--- config.mk ---
export PLATFORM = ihp-sg13g2
export DESIGN_NAME = cdb_arb_multi
export DESIGN_NICKNAME = d
export VERILOG_FILES = /design/src/rtl/rv32i_types.sv /design/src/rtl/cdb_arb_multi_rr_multi_pick.sv /design/src/rtl/cdb_arb_multi.sv
export SDC_FILE = /design/constraint.sdc
export NUM_CORES = 1
export LEC_CHECK = 0
export BUFFER_PORTS_ARGS = -buffer_cell sg13g2_buf_2
export CORE_AREA = 18 18 281 284
export CTS_BUF_LIST = sg13g2_buf_16
export CTS_CLUSTER_DIAMETER = 200
export DETAILED_ROUTE_END_ITERATION = 10
export DIE_AREA = 0 0 299 302
export GPL_ROUTABILITY_DRIVEN = 0
export MAX_ROUTING_LAYER = Metal4
export PLACE_DENSITY = 0.76
export SYNTH_ARGS = -nofsm -noshare
export SYNTH_HDL_FRONTEND = slang
export SYNTH_SLANG_ARGS = --single-unit
--- constraint.sdc ---
create_clock -name clk -period 4.3 [get_ports clk]
set_clock_uncertainty 0.15 [all_clocks]
set_input_delay 0.215 -clock clk [delete_from_list [all_inputs] [get_ports clk]]
set_output_delay 0.215 -clock clk [all_outputs]
set_load 0.01 [all_outputs]
--- src/rtl/rv32i_types.sv ---
// Shared datapath types for the result-broadcast path: FU result payload,
// CDB lane contents, and the default arbiter sizing for top-level use.
package rv32i_types;

    localparam int CDB_NUM_FU  = 4;
    localparam int CDB_NUM_CDB = 2;

    typedef struct packed {
        logic [5:0]  pd_s;
        logic [4:0]  rob_num;
        logic [31:0] pd_v;
        logic [31:0] rvfi_data;
        logic        br_en;
        logic [31:0] instr_pc;
        logic        instr_is_br;
        logic        br_taken;
        logic [31:0] br_target;
    } fu_cdb_data_t;

    typedef struct packed {
        logic        valid;
        logic [5:0]  pd_s;
        logic [4:0]  rob_num;
        logic [31:0] pd_v;
        logic [31:0] rvfi_data;
        logic        br_en;
        logic [31:0] instr_pc;
        logic        instr_is_br;
        logic        br_taken;
        logic [31:0] branch_pc;
    } cdb_t;

endpackage

--- src/rtl/cdb_arb_multi_rr_multi_pick.sv ---
// Circular priority picker: starting at start_ptr, walks the request vector
// upward (with wrap) and hands the first NUM_CDB requesters to lanes 0..NUM_CDB-1.
// next_ptr points one past the last requester picked.
module rr_multi_pick #(
    parameter int NUM_FU  = 4,
    parameter int NUM_CDB = 2,
    parameter int PW      = $clog2(NUM_FU)
) (
    input  logic [NUM_FU-1:0]  req,
    input  logic [PW-1:0]      start_ptr,
    output logic [NUM_FU-1:0]  grant_mask,
    output logic [NUM_CDB-1:0] lane_valid,
    output logic [PW-1:0]      lane_idx [NUM_CDB],
    output logic [PW-1:0]      next_ptr
);

    // Scan every FU once in circular order, filling lanes in scan order.
    always_comb begin
        logic [PW:0]   pos;
        logic [PW-1:0] idx;
        int            taken;
        grant_mask = '0;
        lane_valid = '0;
        next_ptr   = start_ptr;
        taken      = 0;
        pos        = '0;
        idx        = '0;
        for (int k = 0; k < NUM_CDB; k++) begin
            lane_idx[k] = '0;
        end
        for (int off = 0; off < NUM_FU; off++) begin
            // Explicit wrap so non-power-of-two FU counts stay in range.
            pos = {1'b0, start_ptr} + (PW+1)'(off);
            if (pos >= (PW+1)'(NUM_FU)) begin
                pos = pos - (PW+1)'(NUM_FU);
            end
            idx = pos[PW-1:0];
            if (req[idx] && (taken < NUM_CDB)) begin
                grant_mask[idx] = 1'b1;
                for (int k = 0; k < NUM_CDB; k++) begin
                    if (taken == k) begin
                        lane_valid[k] = 1'b1;
                        lane_idx[k]   = idx;
                    end
                end
                next_ptr = (pos == (PW+1)'(NUM_FU-1)) ? '0 : idx + PW'(1);
                taken++;
            end
        end
    end

endmodule

--- src/rtl/cdb_arb_multi.sv ---
// Multi-lane CDB arbiter: grants up to NUM_CDB ready FUs per cycle in
// round-robin order, acks them combinationally, and registers their results
// onto the broadcast lanes for exactly one cycle.
module cdb_arb_multi
    import rv32i_types::*;
#(
    parameter int NUM_FU  = CDB_NUM_FU,
    parameter int NUM_CDB = CDB_NUM_CDB
) (
    input  logic              clk,
    input  logic              rst,
    input  logic              flush,
    input  logic [NUM_FU-1:0] fu_done,
    input  fu_cdb_data_t      fu_output_data [NUM_FU],
    output cdb_t              cdb [NUM_CDB],
    output logic [NUM_FU-1:0] ack
);

    localparam int PW = $clog2(NUM_FU);

    logic [PW-1:0]      rr_ptr_reg;
    logic [PW-1:0]      rr_ptr_next;
    logic [PW-1:0]      pick_next_ptr;
    logic [NUM_FU-1:0]  pick_grant;
    logic [NUM_CDB-1:0] pick_lane_valid;
    logic [PW-1:0]      pick_lane_idx [NUM_CDB];
    logic               grant_en;

    rr_multi_pick #(
        .NUM_FU  (NUM_FU),
        .NUM_CDB (NUM_CDB),
        .PW      (PW)
    ) u_pick (
        .req        (fu_done),
        .start_ptr  (rr_ptr_reg),
        .grant_mask (pick_grant),
        .lane_valid (pick_lane_valid),
        .lane_idx   (pick_lane_idx),
        .next_ptr   (pick_next_ptr)
    );

    // Nothing is granted while in reset or during a flush.
    assign grant_en = rst && !flush;
    assign ack      = grant_en ? pick_grant : '0;

    // Pointer advances only when at least one FU was actually granted.
    always_comb begin
        rr_ptr_next = rr_ptr_reg;
        if (grant_en && (|pick_lane_valid)) begin
            rr_ptr_next = pick_next_ptr;
        end
    end

    // Round-robin pointer register.
    always_ff @(posedge clk or negedge rst) begin
        if (!rst) begin
            rr_ptr_reg <= '0;
        end else begin
            rr_ptr_reg <= rr_ptr_next;
        end
    end

    generate
        for (genvar gi = 0; gi < NUM_CDB; gi++) begin : g_lane
            fu_cdb_data_t src;
            cdb_t         lane_next;
            cdb_t         lane_reg;

            assign src = fu_output_data[pick_lane_idx[gi]];

            // Build the lane image; idle lanes are all-zero so br_en stays low.
            always_comb begin
                lane_next = '0;
                if (grant_en && pick_lane_valid[gi]) begin
                    lane_next.valid       = 1'b1;
                    lane_next.pd_s        = src.pd_s;
                    lane_next.rob_num     = src.rob_num;
                    lane_next.pd_v        = src.pd_v;
                    lane_next.rvfi_data   = src.rvfi_data;
                    lane_next.br_en       = src.br_en;
                    lane_next.instr_pc    = src.instr_pc;
                    lane_next.instr_is_br = src.instr_is_br;
                    lane_next.br_taken    = src.br_taken;
                    lane_next.branch_pc   = src.br_target;
                end
            end

            // Lane register: one-cycle broadcast per grant, cleared on reset.
            always_ff @(posedge clk or negedge rst) begin
                if (!rst) begin
                    lane_reg <= '0;
                end else begin
                    lane_reg <= lane_next;
                end
            end

            assign cdb[gi] = lane_reg;
        end
    endgenerate

endmodule
==> results.ini <==
[cts]
cts_buffer_depth = 3
postCtsSetupBuffers = 0
cts_hold_buffers = 0
clk_pin_slew_ns = 0.02
cts.sink_count = 288
htree_num_levels = 3
cts-resized-gates = 0
cts_tree = built
clock_latency_of_the_later_clocked_register_in_the_worst_skew_pair_ns = 0.26
cts_bufs_inserted = 45
clock-root-buffer = sg13g2_buf_16

[setup_path]
criticalPathCategory = reg -> reg
timing.critical_path.mode_cell = sg13g2_buf_1
cp_slowest_cell = sg13g2_buf_1
crit_path_cell_trace = buf_1, nor2b_2, nor2_1, a221oi_1, nor2b_2, buf_1, buf_1, buf_1, mux4_1, and2_1
critical_path.endpoint_type = register
worst_ep_arrival_time_ns = 2.46
timing.critical_path.from = rr_ptr_reg[0]
slowest_delay_ns = 0.33
timing.critical_path.from_type = register
r2r-start = rr_ptr_reg[0]
critical_path_peak_fanout = 8
required_ns = 4.30

[global_route]
wire_length_of_the_first_global_routing_pass_um = 133600
overflow_after_grt = 0
antenna_found_initial = 0
gr-usage-all-layers = 0.1850
number_of_global_route_vias_before_repair = 14870
maximum_number_of_pins_on_one_net_before_global_route_repair = 9

[drt]
drt-pass1-iter-count = 5
antenna_violating_nets_post_route = 0
final_routed_wirelength_um = 97000
drc_errors = 0
via_count = 14070
starting_drt_drc_count = 1059
detail_route.wl_per_cell_um = 46.81
metal2Wirelength_um = 47760
detailroute.wirelength.metal4_um = 4452
metal3WireLength_um = 44790
vias_per_cell = 6.790

[logic_synthesis]
yosys.cell_types.count = 31
synth.ff_latch_count = 288
synthesis.area_sq_mm = 0.03042
syn-num-nets = 1634
synth_area_per_cell_sq_um = 28.73
synth_ff_type = sg13g2_dfrbpq_1
synth.yosys.seq_area_share = 0.4638
syn-instance-count = 1059
synth_warnings = 1

[placement]
dp_hpwl_um = 83820
place.port_buffers = 864
placed_cells = 2023

[sta]
rsz0062_at_grt = no
fmax_mhz = 405.3
fin_crit_sh = 0.5738
report.final.hold_viol_count = 0
worst_slew_pin_slew_ns = 0.4185
max-slew-margin-rel = 0.8331
setup_tns_ns = 0
final.min_clock_period_ns = 2.467
setup_viol_count_final = 0
fanout_violations = 0
drv_slew = 0

[finish]
finalNetCount = 2645
largest_register_ffs = 286
area_growth_syn_to_layout_pct = 31.56
fin_cells = 2072
final_layout_size_suffix_gt1_frac = 0.4508
insertedDiodeCount = 0

[floorplanning]
rows = 70
tapcell.inserted = 0
core_region_area_sq_mm = 0.06947
start_util = 0.4379
floorplan.die_area_sq_mm = 0.09030
die_height_um = 302
die_w_um = 299
boundaryPins = 865

[power_and_ir_drop]
power.net_switching_mw = 2.485
ir_worst_vdd_mv = 5.709
power.leakage_nw = 2189
power.density_mw_per_mm2 = 269.0
power_report.internal_total_mw = 8.279
switching_share = 0.2308
power_frac_comb = 0.385
sequential_share_of_power = 0.386
clock_power_share = 0.229

[job]
maxCapViolCount = 0

[status]
status = finished, final reports clean

[hold_path]
hold_path.class = in -> async

stage by stage:
step / worst slack, ns / instance area, sq um / power, mW / utilization / hold WS [ns]
2_1_floorplan: 2.718 / 30420 / 7.553 / - / 0.1620
3_3_place_gp: 1.764 / 37800 / 8.237 / 0.5441 / 0.1592
3_5_place_dp: 1.661 / 37800 / 8.283 / 0.5441 / 0.1728
4_1_cts: 1.766 / 40020 / 10.74 / 0.5761 / 0.003736
5_1_grt: 1.556 / 40020 / 11.07 / 0.5761 / 0.009973
6_report: 1.833 / 40020 / 10.77 / 0.5761 / 0.04768
routing by layer:
layer   GRT usage  vias to the layer above  part of all wire
Metal1          -                     6620                 -
Metal2     0.3199                     6899              0.49
Metal3     0.2173                      550              0.46
Metal4   0.008823                        0             0.046
Metal5          -                        -                 0
logic make-up (layout without fill, tap and decap cells):
logic type             Yosys count  after routing  share of synthesized area
flip-flops                     288            288                     0.4638
AO/OA/AOI/OAI                   38             38                    0.01240
AND/OR/NAND/NOR                326            326                    0.09716
buffers and inverters          120           1133                    0.06865
multiplexers                   286            286                     0.3575
XOR/XNOR                         1              1                  0.0004771
Yosys cell counts, types with 3 or more instances:
master	number	area, sq um
sg13g2_nor2_1	9	65.32
sg13g2_dfrbpq_1	288	14110
sg13g2_buf_1	23	166.9
sg13g2_mux4_1	285	10860
sg13g2_o21ai_1	15	136.1
sg13g2_buf_16	16	725.8
sg13g2_buf_2	27	244.9
sg13g2_nand2b_1	4	36.29
sg13g2_nor2b_2	3	38.10
sg13g2_a21oi_1	14	127.0
sg13g2_nor3_1	3	27.22
sg13g2_buf_8	25	589.7
sg13g2_a21o_1	5	63.50
sg13g2_buf_4	22	319.3
sg13g2_and2_1	285	2586
sg13g2_or2_1	3	27.22
sg13g2_inv_1	5	27.22
sg13g2_nand2_1	9	65.32
path summary, 6_finish.rpt:
path                                 endpoint  slack (ns)  cells after the start
max in group asynchronous              cdb[0]        2.47                      7
worst min-delay path                  cdb[29]        0.05                      1
worst max register to register        cdb[86]        1.83                     10
worst max-delay path                  cdb[86]        1.83                     10
worst min register to register  rr_ptr_reg[0]        0.18                      1
min in group clk                     cdb[138]        0.14                      3
cell usage in the layout (no fill, tap or decap):
master	instances
sg13g2_nand4_1	1
sg13g2_mux2_1	1
sg13g2_nor2_1	9
sg13g2_inv_1	5
sg13g2_buf_8	1
sg13g2_buf_16	49
sg13g2_or3_1	1
sg13g2_nand3_1	1
sg13g2_and2_1	285
sg13g2_buf_2	878
sg13g2_buf_1	198
sg13g2_and3_1	1
sg13g2_mux4_1	285
sg13g2_o21ai_1	15
sg13g2_dfrbpq_1	288
sg13g2_a21oi_2	1
sg13g2_nor2b_2	3
sg13g2_nand3b_1	2
sg13g2_a22oi_1	2
sg13g2_nand2_1	9
sg13g2_nor3_1	3
sg13g2_nand2b_1	4
sg13g2_nor2b_1	2
sg13g2_a21oi_1	14
sg13g2_or2_1	3
sg13g2_xor2_1	1
sg13g2_a21o_1	5
sg13g2_nor4_1	2
sg13g2_inv_2	2
sg13g2_a221oi_1	1
area by class of cell:
type / instances / area (sq um)
fill: 3409 / 29450
multi-input combinational: 651 / 14220
sequential: 288 / 14110
timing repair buffer: 1077 / 9426
clock buffer: 49 / 2223
inverter: 7 / 41.73
power by group through the flow:
stage                     Combinational, mW  Sequential [mW]  Clock (mW)
after floorplan                        3.33             4.22           0
after global placement                 4.06             4.18           0
after detailed placement               4.10             4.18           0
after CTS                              4.11             4.16        2.47
after global routing                   4.33             4.17        2.56
final                                  4.14             4.16        2.47
critical path, delay by kind of cell (launching register included):
family | cells | cell delay (ns)
DFF | 1 | 0.21
buffers and inverters | 4 | 1.03
and+or+nand+nor | 4 | 0.61
AOI/OAI and AO/OA | 1 | 0.16
muxes | 1 | 0.19
Power figures use the tool's default switching activity.
